$ cat src/rtl/mux_n_reg.sv
// Registered N-input word mux with a one-entry valid/ready output stage.
// Optional macro MUX_ERRCNT_EN adds the err_count port and its saturating counter.
//
// state | meaning
// EMPTY | out_valid=0, out holds no unconsumed word
// FULL  | out_valid=1, out waits for out_ready
module mux_n_reg #(
   parameter int                 WIDTH       = 16,
   parameter int                 NUM_IN      = 4,
   parameter int                 SEL_W       = 3,
   parameter logic [WIDTH-1:0]   DEFAULT_VAL = '0
) (
   input  logic                      clock,
   input  logic                      reset,
   input  logic [NUM_IN*WIDTH-1:0]   in_flat,
   input  logic [SEL_W-1:0]          control,
   input  logic                      in_valid,
   output logic                      in_ready,
   output logic [WIDTH-1:0]          out,
   output logic                      out_valid,
   input  logic                      out_ready,
   output logic                      sel_err,
`ifdef MUX_ERRCNT_EN
   output logic [7:0]                err_count,
`endif
   input  logic                      err_clr
);

   localparam logic [SEL_W:0] NUM_IN_W = NUM_IN[SEL_W:0];

   logic             accept;
   logic             sel_ok;
   logic [WIDTH-1:0] sel_word;

   // No in_valid term here, so there is no combinational path in_valid -> in_ready.
   assign in_ready = !reset && (!out_valid || out_ready);
   assign accept   = in_valid && in_ready;
   assign sel_ok   = {1'b0, control} < NUM_IN_W;

   always_comb begin
      sel_word = DEFAULT_VAL;
      for (int k = 0; k < NUM_IN; k++) begin
         if (sel_ok && (control == SEL_W'(k)))
            sel_word = in_flat[k*WIDTH +: WIDTH];
      end
   end

   always_ff @(posedge clock) begin
      if (reset) begin
         out       <= '0;
         out_valid <= 1'b0;
      end else if (accept) begin
         out       <= sel_word;
         out_valid <= 1'b1;
      end else if (out_ready) begin
         out_valid <= 1'b0;
      end
   end

   // err_clr wins over a same-edge out-of-range accept.
   always_ff @(posedge clock) begin
      if (reset)
         sel_err <= 1'b0;
      else if (err_clr)
         sel_err <= 1'b0;
      else if (accept && !sel_ok)
         sel_err <= 1'b1;
   end

`ifdef MUX_ERRCNT_EN
   always_ff @(posedge clock) begin
      if (reset)
         err_count <= 8'd0;
      else if (err_clr)
         err_count <= 8'd0;
      else if (accept && !sel_ok && (err_count != 8'hFF))
         err_count <= err_count + 8'd1;
   end
`endif

endmodule

$ cat config.mk
export PLATFORM = asap7
export DESIGN_NAME = mux_n_reg
export DESIGN_NICKNAME = d
export VERILOG_FILES = /design/src/rtl/mux_n_reg.sv
export SDC_FILE = /design/constraint.sdc
export NUM_CORES = 1
export LEC_CHECK = 0
export BUFFER_PORTS_ARGS = -buffer_cell BUFx2_ASAP7_75t_R
export CORE_ASPECT_RATIO = 1.4
export CORE_MARGIN = 2
export CORE_UTILIZATION = 35
export CORNER = BC
export CTS_BUF_LIST = BUFx16f_ASAP7_75t_R
export CTS_CLUSTER_DIAMETER = 50
export DETAILED_ROUTE_END_ITERATION = 12
export GPL_TIMING_DRIVEN = 1
export MAX_ROUTING_LAYER = M5
export PLACE_DENSITY = 0.69
export SYNTH_ARGS = -nofsm -noshare
export SYNTH_HDL_FRONTEND = slang
export SYNTH_SLANG_ARGS = --single-unit
$ cat constraint.sdc
# times in ps, capacitances in fF
create_clock -name clock -period 180 [get_ports clock]
set_input_delay 0 -clock clock [delete_from_list [all_inputs] [get_ports clock]]
set_output_delay 0 -clock clock [all_outputs]
set_load 2 [all_outputs]
### After elaboration in Yosys (flattened, before gate mapping)

Cells that the tools add are included.

| word-level totals | value |
|---|---|
| bits in registers | 18 |
| input port bits | 72 |
| output and inout bits | 19 |
| word-level logic and storage cells | 27 |

| operators by class | value |
|---|---|
| magnitude comparators | 1 |
| equality and inequality tests | 3 |
| muxes and demuxes | 6 |
| reduce and logical (&&, ||, !) cells | 14 |

Operator list:

| cell | count |
|---|---|
| 16-bit 2-to-1 mux | 4 |
| 1-bit logical AND | 7 |
| 3-bit by 2-bit == test with 1-bit output (second input constant) | 2 |
| 3-bit by 1-bit == test with 1-bit output (second input constant) | 1 |
| 1-bit zero test | 3 |
| 3-bit zero test | 1 |
| 3-bit < comparator (second input constant) | 1 |
| 1-bit 2-to-1 mux | 2 |
| 2-bit nonzero test | 1 |
| 2-bit OR reduction | 1 |
| 1-bit logical OR | 1 |

### Depth between registers and ports, before layout

Gate-level depths: netlist of run 1.

| depth | value |
|---|---|
| depth in word-level cells | 6 |
| depth in mapped cells | 6 |
| gate-level depth less buffers | 4 |

### Worst setup path after synthesis of run 1

Ideal clock, no wire load.

| path | value |
|---|---|
| path type | register to register |
| from | reg out_valid |
| to | reg out[14] |
| setup time | 15.0 ps |
| arrival | 135.5 ps |
| data required time | 165.0 ps |
| setup slack | 29.4 ps |
| cell stages (with the launch flop) | 7 |
| buffers on the path | 2 |
| clock period less this slack | 150.6 ps |
| cells stage by stage | DFFHQNx1 > NOR2x2 > OR3x1 > BUFx6f > BUFx3 > OAI21x1 > OA21x2 |

| on the way | value |
|---|---|
| word-level cells in the longest chain between the ends | 4 |

Ends and longest elaborated chain:

| item | RTL line | RTL |
|---|---|---|
| start, declared | 20 | `output logic out_valid,` |
| start signal, assigned | 51 | `out_valid <= 1'b0;` |
| start signal, assigned | 54 | `out_valid <= 1'b1;` |
| start signal, assigned | 56 | `out_valid <= 1'b0;` |
| 1-bit zero test | 36 | `assign in_ready = !reset && (!out_valid \|\| out_ready);` |
| 1-bit logical OR | 36 |  |
| 1-bit logical AND | 36 |  |
| 1-bit logical AND | 37 | `assign accept = in_valid && in_ready;` |
| end signal, assigned | 53 | `out <= sel_word;` |
| end, declared | 19 | `output logic [WIDTH-1:0] out,` |

No other way between the ends.
A chain may end at the register's enable or synchronous reset.

### Final worst setup path of run 1

| path | value |
|---|---|
| from | reg out_valid |
| to | reg out[13] |

Same word-level chain as after synthesis.

==> results of run 1 <==
[kinds of logic after synthesis]
logic type	count (synthesis)	share of synthesized area [%]
flops	18	29.20
simple gates	31	16.06
compound gates	68	42.82
buf+inv	32	11.92
[tightest hold or removal path: stages]
cell and delay (ps):
BUFx2 10, AO221x1 15, AO32x1 13
[routing by layer]
| metal | global-route usage (%) | wire [um] | vias up | part of all wire [%] |
|---|---|---|---|---|
| M1 | - | - | 714 | - |
| M2 | 8.912 | 172 | 786 | 32 |
| M3 | 8.389 | 206 | 112 | 38 |
| M4 | 2.740 | 59 | 59 | 11 |
| M5 | 6.447 | 104 | 0 | 19 |
| M6 | - | 0 | 0 | 0 |
| M7 | - | 0 | - | 0 |
[flip-flops by register name, indices dropped and copies added, names as in the netlist]
register	cells
out_valid	1
out	16
sel_err	1
[final timing paths]
path | to | cells after the start | slack (ps)
hold / removal | out[8] | 3 | 0.7
setup reg to reg | out[13] | 5 | 24
hold reg to reg | out[8] | 2 | 46
setup / recovery | out[13] | 5 | 24
[synth_stat cells]
library cell,count
AND2x2,22
AND2x4,1
AND3x1,1
AO21x1,18
AO221x1,7
AO22x1,16
AO32x1,7
BUFx12f,1
BUFx2,2
BUFx3,1
BUFx6f,4
DFFHQNx1,18
INVx1,23
INVx2,1
NOR2x1,4
NOR2x2,2
OA21x2,10
OAI21x1,10
OR3x1,1
[cells in the final DEF, fill, tap and decap left out, types with 4 or more instances in the layout]
cell,n
AO21x1,18
BUFx2,94
DFFHQNx1,18
INVx1,23
AO221x1,7
AO22x1,16
NOR2x1,4
OAI21x1,10
OA21x2,10
AND2x2,22
AO32x1,7
[metrics by stage]
step           hold slack (ps)  setup WS [ps]
3_3_place_gp             15.86          24.31
2_1_floorplan            3.957          29.42
4_1_cts                 0.3607          24.73
6_report                0.6543          24.19
5_1_grt                 0.1088          21.60
3_5_place_dp             16.22          21.38
[cell type report]
cell class | instances | area [um^2]
clock inverter | 1 | 0.05832
fill | 297 | 21.77
timing repair buffer | 97 | 7.115
multi-input combinational | 99 | 10.59
clock buffer | 3 | 0.9623
sequential | 18 | 5.249
tap | 60 | 1.750
inverter | 24 | 1.064
[power by group through the flow]
stage | sequential (mW) | clock [mW] | combinational [mW]
floorplan | 0.178 | 0 | 0.0919
global route | 0.177 | 0.222 | 0.149
finish | 0.176 | 0.216 | 0.142
detailed placement | 0.179 | 0 | 0.141
global placement | 0.179 | 0 | 0.140
CTS | 0.176 | 0.218 | 0.143
==> out/metrics.csv, run 1 <==
stage,metric,value,unit
pwr,Int Pwr,0.4054,mW
placement,DP Cell Count,294,
critical_path,Worst R2R Start,out_valid,
global_routing,global-route wire length before repair,811,um
floorplanning,Die Height,12.48,um
global_routing,global route overflow,0,
timing,fin crit share,86.56,%
critical_path,Critical Path End Type,register,
cts,H-tree Lvls,1,
routing,remaining antenna violation count,0,
routing,via count,1671,
floorplanning,die area,125.5,um^2
finish,Finished Layout Cells,302,
floorplanning,num rows,30,
critical_path,Critical Path AT,174,ps
yosys,cells taking the most area after synthesis,"DFFHQNx1 (29%), AO22x1 (12%), AND2x2 (11%)",
pwr,Clk pwr share,40.5,%
yosys,"Distinct cells, synth",19,
timing,Worst slew margin,82.81,%
cts,clk slew on worst S/H paths,8,ps
finish,"Core Util, Final",55.17,%
yosys,Synth area leader,DFFHQNx1,
finish,Synth-to-Final Area Change,48.99,%
timing,Max Slew Vio Count,0,
global_routing,total global routing track utilization,6.821,%
timing,worst slew pin tran,55.01,ps
timing,final hold vios,0,
cts,CTS Buf Count,3,
hold_path,Hold Path Origin,in_flat[40],
placement,Final GP Congestion,0.5319,
floorplanning,# IOs,91,
critical_path,crit path kind,register to register,
pwr,Seq pwr share,32.9,%
status,status,"finished, final reports clean",
pwr,pwr/cell area,19930,nW/um^2
critical_path,peak fanout along the critical path,18,
critical_path,CP bufs+invs,1,
pwr,Pwr Total,0.5339,mW
yosys,"Cell Area, Synth",17.98,um^2
timing,unrepaired setup endpoints after global routing,no,
hold_path,worst min-delay path class,input pin to register,
cts,TritonCTS clock tree,done,
floorplanning,Initial Util,37.03,%
routing,residual DRC count,0,
placement,dpl cell area,25.47,um^2
cts,hold-fix buffer count after cts,4,
yosys,warnings from Yosys,1,
finish,n_diodes,0,
timing,Fin Setup TNS,0,ps
routing,Iter 0 DRT Violations,58,
critical_path,startpoint types,register,
pwr,Leakage,15.11,nW
cts,Root Buffer Master,BUFx16f,
global_routing,largest net degree at the start of global routing,21,
timing,Setup-failing EPs final,0,
placement,Port Buffer Count,90,
pwr,switching pwr,0.1284,mW
cts,worst-skew pair later-pin latency,28,ps
critical_path,critical path's largest stage delay,43,ps
timing,Tmin final,155.8,ps
pwr,worst vdd ir,5.046,mV
yosys,top-area cell type share of the netlist area,29.20,%
timing,Fmax,6.418,GHz
finish,"Design Area, Final",26.78,um^2
critical_path,CP Cell Sequence,"NOR2x2, OR3x1, BUFx3, OAI21x1, OA21x2",
cts,PostCTS Resize Cnt,0,
yosys,synthesized area per cell,0.1207,um^2
critical_path,CP top delay family,flip-flops,
pwr,part of the power in combinational logic,26.6,%
yosys,Synth Instances,149,
placement,Post-DP HPWL,482.9,um
cts,clk sink count,18,
routing,Pre-antenna DRT Iters,3,
finish,nets,315,
routing,final wirelength,544,um
job,total of max-cap violations,0,
floorplanning,floorplan core area,48.55,um^2
routing,routed vias/inst,5.533,
yosys,syn nets,221,
routing,DR WL/cell,1.801,um
cts,post-CTS setup buffers,0,
critical_path,slowest library cell on the worst path,DFFHQNx1,
yosys,"flops & latches, synth",18,
critical_path,required time worst endpoint,198,ps
floorplanning,Die Span X,10.06,um
yosys,post-synthesis sequential area ratio,29.20,%
timing,clock skew,0.6407,ps
pwr,Sw Ratio,24.06,%
cts,CTS Buffer Depth,2,
finish,share of layout cells above drive strength 1,56.61,%
critical_path,crit path from,out_valid,
global_routing,vias in the first global route,1719,
No activity file was read; power rests on OpenSTA's default activity.
==> inputs of run 2 (changes only) <==
ABC_AREA = 1   (was default)
PLACE_DENSITY = 0.63   (was 0.69)
==> run 2 against run 1 <==
  * Hold slack gained 0.60 ps
  * Critical path type unchanged
  * Area after synthesis grew 54%
  * Clock skew grew 0.78 ps
  * Synthesized cell count grew 43%
  * Non-clock buffer count grew 6
  * Fmax grew 1.7%
  * Count of clock-buffer cells in the layout is the same
==> out/metrics.csv, run 2 <==
stage,metric,value,unit,change
finish,"commonest non-fill, non-tap cells in the layout","BUFx2 (95), NAND3x1 (60), NAND2x1 (41), INVx1 (23), NAND2x2 (21)",,
placement,Post-DP HPWL,560.2,um,+16%
placement,dpl cell area,35.97,um^2,+41%
routing,via count,2018,,+21%
floorplanning,Die Span X,11.52,um,+15%
global_routing,M2 Use GR,8.807,%,-0.10 points
critical_path,CP Cell Sequence,"INVx3, AOI21x1, NAND2x2, AND2x4, NAND2x2, NAND2x2",,
routing,remaining antenna violation count,0,,unchanged
yosys,Synth area leader,NAND3x1,,
critical_path,required time worst endpoint,198,ps,about the same
finish,"Core Util, Final",48.86,%,-6.3 points
timing,final hold vios,0,,unchanged
global_routing,vias in the first global route,2111,,+23%
floorplanning,die area,167.5,um^2,+33%
critical_path,Critical Path AT,171,ps,-3 ps
finish,Largest Register,out,,
placement,Port Buffer Count,90,,unchanged
routing,routed vias/inst,5.297,,-4.3%
yosys,share of flip-flops with an asynchronous set or reset,0,%,unchanged
cts,CTS Buffer Depth,2,,unchanged
global_routing,total global routing track utilization,6.213,%,-0.61 points
yosys,"Distinct cells, synth",20,,+1
pwr,worst vdd ir,4.791,mV,-5.1%
cts,clk slew on worst S/H paths,8,ps,about the same
critical_path,CP bufs+invs,1,,unchanged
floorplanning,num rows,38,,+27%
routing,Iter 0 DRT Violations,27,,-53%
finish,share of layout cells above drive strength 1,43.93,%,-13 points
floorplanning,Initial Util,36.29,%,-0.74 points
pwr,part of the power in combinational logic,30.6,%,+4.0 points
critical_path,startpoint types,register,,
yosys,Synth Instances,213,,+43%
pwr,Sw Ratio,30.46,%,+6.4 points
pwr,Leakage,23.33,nW,+54%
finish,"Design Area, Final",37.35,um^2,+39%
critical_path,crit path kind,register to register,,
placement,Final GP Congestion,0.5473,,+2.9%
yosys,syn nets,285,,+29%
global_routing,largest net degree at the start of global routing,33,,+57%
finish,Top Registers,"out x16, out_valid x1, sel_err x1",,
timing,fin crit share,85.09,%,-1.5 points
finish,FILL cells,432,,+45%
yosys,"Cell Area, Synth",27.75,um^2,+54%
job,total of max-cap violations,0,,unchanged
finish,n_diodes,0,,unchanged
cts,Root Buffer Master,BUFx16f,,
cts,H-tree Lvls,1,,unchanged
timing,Worst slew margin,60.48,%,-22 points
global_routing,busiest grt layer,M2,,
pwr,switching pwr,0.1691,mW,+32%
timing,unrepaired setup endpoints after global routing,no,,
critical_path,CP top delay family,simple AND/OR/NAND/NOR gates,,
critical_path,"most used cell, CP",NAND2x2,,
global_routing,global-route wire length before repair,1.013,mm,+25%
cts,post-CTS setup buffers,0,,unchanged
yosys,synthesized area per cell,0.1303,um^2,+8.0%
pwr,pwr/cell area,14860,nW/um^2,-25%
timing,Fmax,6.529,GHz,+1.7%
yosys,most numerous cell in the Yosys netlist,NAND3x1,,
cts,CTS Buf Count,3,,unchanged
floorplanning,floorplan core area,76.46,um^2,+57%
critical_path,Critical Path End Type,register,,
yosys,post-synthesis sequential area ratio,18.92,%,-10 points
cts,TritonCTS clock tree,done,,
finish,max reg flops,16,,unchanged
status,status,"finished, final reports clean",,
floorplanning,Die Height,14.53,um,+16%
routing,residual DRC count,0,,unchanged
cts,clk sink count,18,,unchanged
critical_path,slowest library cell on the worst path,DFFHQNx1,,
global_routing,global route overflow,0,,unchanged
timing,worst slew pin tran,126.5,ps,+71.45 ps
cts,worst-skew pair later-pin latency,28,ps,about the same
timing,Tmin final,153.2,ps,-2.649 ps
critical_path,R2R setup slack,27,ps,+3 ps
routing,DR WL/cell,1.732,um,-3.8%
finish,nets,378,,+20%
critical_path,peak fanout along the critical path,15,,-3
pwr,Seq pwr share,30.2,%,-2.7 points
timing,Max Slew Vio Count,0,,unchanged
global_routing,M3 Track Usage GR,8.745,%,+0.36 points
pwr,Int Pwr,0.3861,mW,-4.8%
pwr,Pwr Total,0.5552,mW,+4.0%
yosys,Synth Flop Type,DFFHQNx1,,
routing,final wirelength,660,um,+21%
timing,Fin Setup TNS,0,ps,unchanged
yosys,Synth top cells by count,"NAND3x1 (60), NAND2x1 (41), INVx1 (23), NAND2x2 (21), DFFHQNx1 (18)",,
yosys,cells taking the most area after synthesis,"NAND3x1 (35%), DFFHQNx1 (19%), NAND2x1 (13%)",,
pwr,Clk pwr share,39.3,%,-1.2 points
finish,"most common cell after layout, fill and taps aside",BUFx2,,
yosys,warnings from Yosys,1,,unchanged
yosys,top-area cell type share of the netlist area,34.68,%,+5.5 points
yosys,"flops & latches, synth",18,,unchanged
finish,Synth-to-Final Area Change,34.63,%,
hold_path,worst min-delay path class,input pin to register,,
global_routing,M4 Resource Use GR,2.260,%,-0.48 points
routing,Pre-antenna DRT Iters,2,,-1
critical_path,critical path's largest stage delay,39,ps,-4 ps
floorplanning,# IOs,91,,unchanged
timing,clock skew,1.418,ps,+0.7778 ps
timing,Setup-failing EPs final,0,,unchanged
run 2: changes by cell type after synthesis, sizes merged, moves of 9 or more:
| cell | before | now |
|---|---|---|
| OA21 | 10 | 1 |
| NAND3 | 0 | 60 |
| NAND2 | 0 | 62 |
| AO22 | 16 | 0 |
| AO21 | 18 | 2 |
| AND2 | 23 | 2 |
run 2: cells by family after synthesis:
| logic type | share of synthesized area (%) |
|---|---|
| flops | 18.92 |
| simple gates | 63.43 |
| compound gates | 8.145 |
| buf+inv | 9.511 |
run 2: through the flow:
step	hold slack (ps)	std cells	setup slack (ps)
floorplan	4.834	213	25.38
global route	0.8989	381	21.57
detailed placement	17.89	372	25.18
global placement	17.89	372	28.12
finish	1.252	381	26.83
CTS	0.3594	381	29.14
run 2: timing repair:
| item | CTS | global route |
|---|---|---|
| endpoints found under the hold margin | 3 | 0 |
| gates resized for setup | 0 | 0 |
| hold buffers | 5 | 0 |
run 2: final timing paths:
check            start   endpoint  depth (start not counted)
max          out_valid    out[15]                          6
min           in_valid  out_valid                          3
max reg2reg  out_valid    out[15]                          6
min reg2reg    sel_err    sel_err                          2
run 2: worst register-to-register path, stage by stage (launching register included):
cell      delay (ps)
DFFHQNx1          39
INVx3              9
AOI21x1           13
NAND2x2           17
AND2x4            34
NAND2x2           21
NAND2x2           10
run 2: metal layers:
layer | routed length [um] | share of wire (%)
M3 | 276 | 42
M5 | 83 | 13
M7 | 0 | 0
M6 | 0 | 0
M2 | 236 | 36
M4 | 64 | 9.7
run 2: layout make-up:
type	instances	area, um^2	area share, %
Multi-Input combinational cell	154	19.86	53.16
Timing Repair Buffer	103	7.800	20.88
Sequential cell	18	5.249	14.05
Tap cell	76	2.216	5.933
Inverter	26	1.210	3.240
Clock buffer	3	0.9623	2.576
Clock inverter	1	0.05832	0.1561
run 2: power by group through the flow:
stage	Clock, mW	Combinational (mW)	Sequential [mW]
finish	0.218	0.170	0.167
floorplan	0	0.110	0.171
CTS	0.222	0.172	0.168
global placement	0	0.168	0.171
global route	0.226	0.178	0.167
detailed placement	0	0.169	0.171
==> inputs of run 3 (changes only) <==
MAX_ROUTING_LAYER = default   (was M5)
clock period = 200 ps   (was 180 ps; I/O delays follow)
==> run 3 against run 2 <==
  * Hold slack gained 0.45 ps
  * Wire length shrank 0.30%
  * Global-route usage shrank 1.5 points
  * First-iteration DRC count shrank 37%
==> out/metrics.csv, run 3 (synthesis results as in run 2) <==
stage,metric,value,unit,change
routing,max layer used,M5,,
global_routing,total global routing track utilization,4.710,%,-1.5 points
cts,hold-fix buffer count after cts,5,,unchanged
timing,final hold slack,1.705,ps,+0.4529 ps
timing,final hold vios,0,,unchanged
cts,clk slew on worst S/H paths,8,ps,about the same
finish,FILL cells,451,,+4.4%
floorplanning,Die Height,14.53,um,unchanged
critical_path,startpoint types,register,,
timing,worst slew pin tran,116.7,ps,-9.781 ps
pwr,Int Pwr,0.3448,mW,-11%
placement,Port Buffer Count,90,,unchanged
pwr,worst vdd ir,5.176,mV,+8.0%
cts,H-tree Lvls,1,,unchanged
cts,TritonCTS clock tree,done,,
critical_path,crit path kind,register to register,,
floorplanning,num rows,38,,unchanged
routing,via count,2044,,+1.3%
pwr,part of the power in combinational logic,30.7,%,about the same
timing,Worst slew margin,63.54,%,+3.1 points
pwr,Clk pwr share,38.7,%,-0.6 points
floorplanning,Initial Util,36.29,%,unchanged
floorplanning,die area,167.5,um^2,unchanged
status,status,"finished, final reports clean",,
timing,Tmin final,150.7,ps,-2.467 ps
finish,"commonest non-fill, non-tap cells in the layout","BUFx2 (95), NAND3x1 (60), NAND2x1 (41), INVx1 (23), NAND2x2 (21)",,
routing,routed vias/inst,5.407,,+2.1%
global_routing,largest net degree at the start of global routing,33,,unchanged
routing,M3 Wirelength,292,um,+5.8%
floorplanning,floorplan core area,76.46,um^2,unchanged
cts,CTS Buffer Depth,2,,unchanged
finish,Largest Register,out,,
cts,Root Buffer Master,BUFx16f,,
global_routing,vias in the first global route,2011,,-4.7%
finish,n_diodes,0,,unchanged
cts,post-CTS setup buffers,0,,unchanged
timing,Max Slew Vio Count,0,,unchanged
finish,max reg flops,16,,unchanged
routing,Pre-antenna DRT Iters,3,,+1
floorplanning,Die Span X,11.52,um,unchanged
timing,clock skew,0.7680,ps,-0.6505 ps
finish,Reg area,5.249,um^2,unchanged
routing,M4 wire length,72,um,+13%
pwr,pwr/cell area,13280,nW/um^2,-11%
cts,worst-skew pair later-pin latency,28,ps,about the same
placement,Post-DP HPWL,545.4,um,-2.6%
critical_path,peak fanout along the critical path,15,,unchanged
cts,PostCTS Resize Cnt,0,,unchanged
timing,Setup-failing EPs final,0,,unchanged
pwr,Leakage,23.16,nW,-0.71%
job,total of max-cap violations,0,,unchanged
finish,share of layout cells above drive strength 1,43.38,%,-0.56 points
finish,area of the multi-input gates,19.86,um^2,unchanged
timing,unrepaired setup endpoints after global routing,no,,
critical_path,Critical Path End Type,register,,
hold_path,worst min-delay path class,input pin to register,,
pwr,switching pwr,0.1480,mW,-13%
routing,residual DRC count,0,,unchanged
timing,Fin Setup TNS,0,ps,unchanged
finish,"most common cell after layout, fill and taps aside",BUFx2,,
timing,fin crit share,75.35,%,-9.7 points
floorplanning,# IOs,91,,unchanged
placement,Final GP Congestion,0.5191,,-5.2%
finish,Top Registers,"out x16, out_valid x1, sel_err x1",,
finish,Synth-to-Final Area Change,33.79,%,
pwr,Pwr Total,0.4928,mW,-11%
routing,Iter 0 DRT Violations,17,,-37%
cts,CTS Buf Count,3,,unchanged
routing,M2 WL,228,um,-3.4%
finish,nets,376,,-0.53%
routing,DR WL/cell,1.741,um,+0.49%
cts,clk sink count,18,,unchanged
pwr,Sw Ratio,30.03,%,-0.43 points
critical_path,Critical Path AT,171,ps,about the same
global_routing,global route overflow,0,,unchanged
timing,Fmax,6.636,GHz,+1.6%
routing,final wirelength,658,um,-0.30%
timing,fin worst setup slack,49.30,ps,+22.47 ps
critical_path,required time worst endpoint,220,ps,+22 ps
global_routing,global-route wire length before repair,1.013,mm,unchanged
routing,remaining antenna violation count,0,,unchanged
pwr,Seq pwr share,30.6,%,+0.4 points
placement,Place WS,45.80,ps,+20.61 ps
## run 3: changes by cell type in the layout (fill, tap and decap cells not counted)
cell,delta
INVx2,-1
BUFx3,-2
## run 3: power groups by stage
stage | sequential, mW | clock [mW] | combinational (mW)
final | 0.151 | 0.191 | 0.151
after global routing | 0.151 | 0.198 | 0.159
after floorplan | 0.154 | 0 | 0.0991
after CTS | 0.151 | 0.194 | 0.153
after detailed placement | 0.154 | 0 | 0.151
after global placement | 0.154 | 0 | 0.150
## run 3: through the flow
step,cell area (um^2),util [%],std cells
detailed placement,35.79,46.82,370
floorplan,27.75,-,213
CTS,37.12,48.55,378
finish,37.12,48.55,378
global placement,35.79,46.82,370
global route,37.12,48.55,378
## run 3: layout make-up
class | count | share of cell area (%)
timing repair buffer | 101 | 20.54
inverter | 26 | 3.260
sequential | 18 | 14.14
tap | 76 | 5.970
multi-input combinational | 154 | 53.50
clock buffer | 3 | 2.592
## run 3: final timing paths
kind	startpoint	endpoint	slack, ps	cells after the start
max	out_valid	out[7]	49	6
max reg2reg	out_valid	out[7]	49	6
min	in_valid	out_valid	2	3
min reg2reg	sel_err	sel_err	47	2
## run 3: critical path, cell delays in order, from the launching register on
cell and delay, ps:
DFFHQNx1 39, INVx3 9, AOI21x1 13, NAND2x2 18, AND2x4 34, NAND2x2 11, NAND2x2 10
## run 3: per-layer routing
metal  vias to the layer above  global-route usage [%]
M7                           -                       0
M6                           0                       0
M5                           0                   2.979
M4                          52                   2.637
M3                         112                   8.817
M2                        1019                   8.817
M1                         861                       -
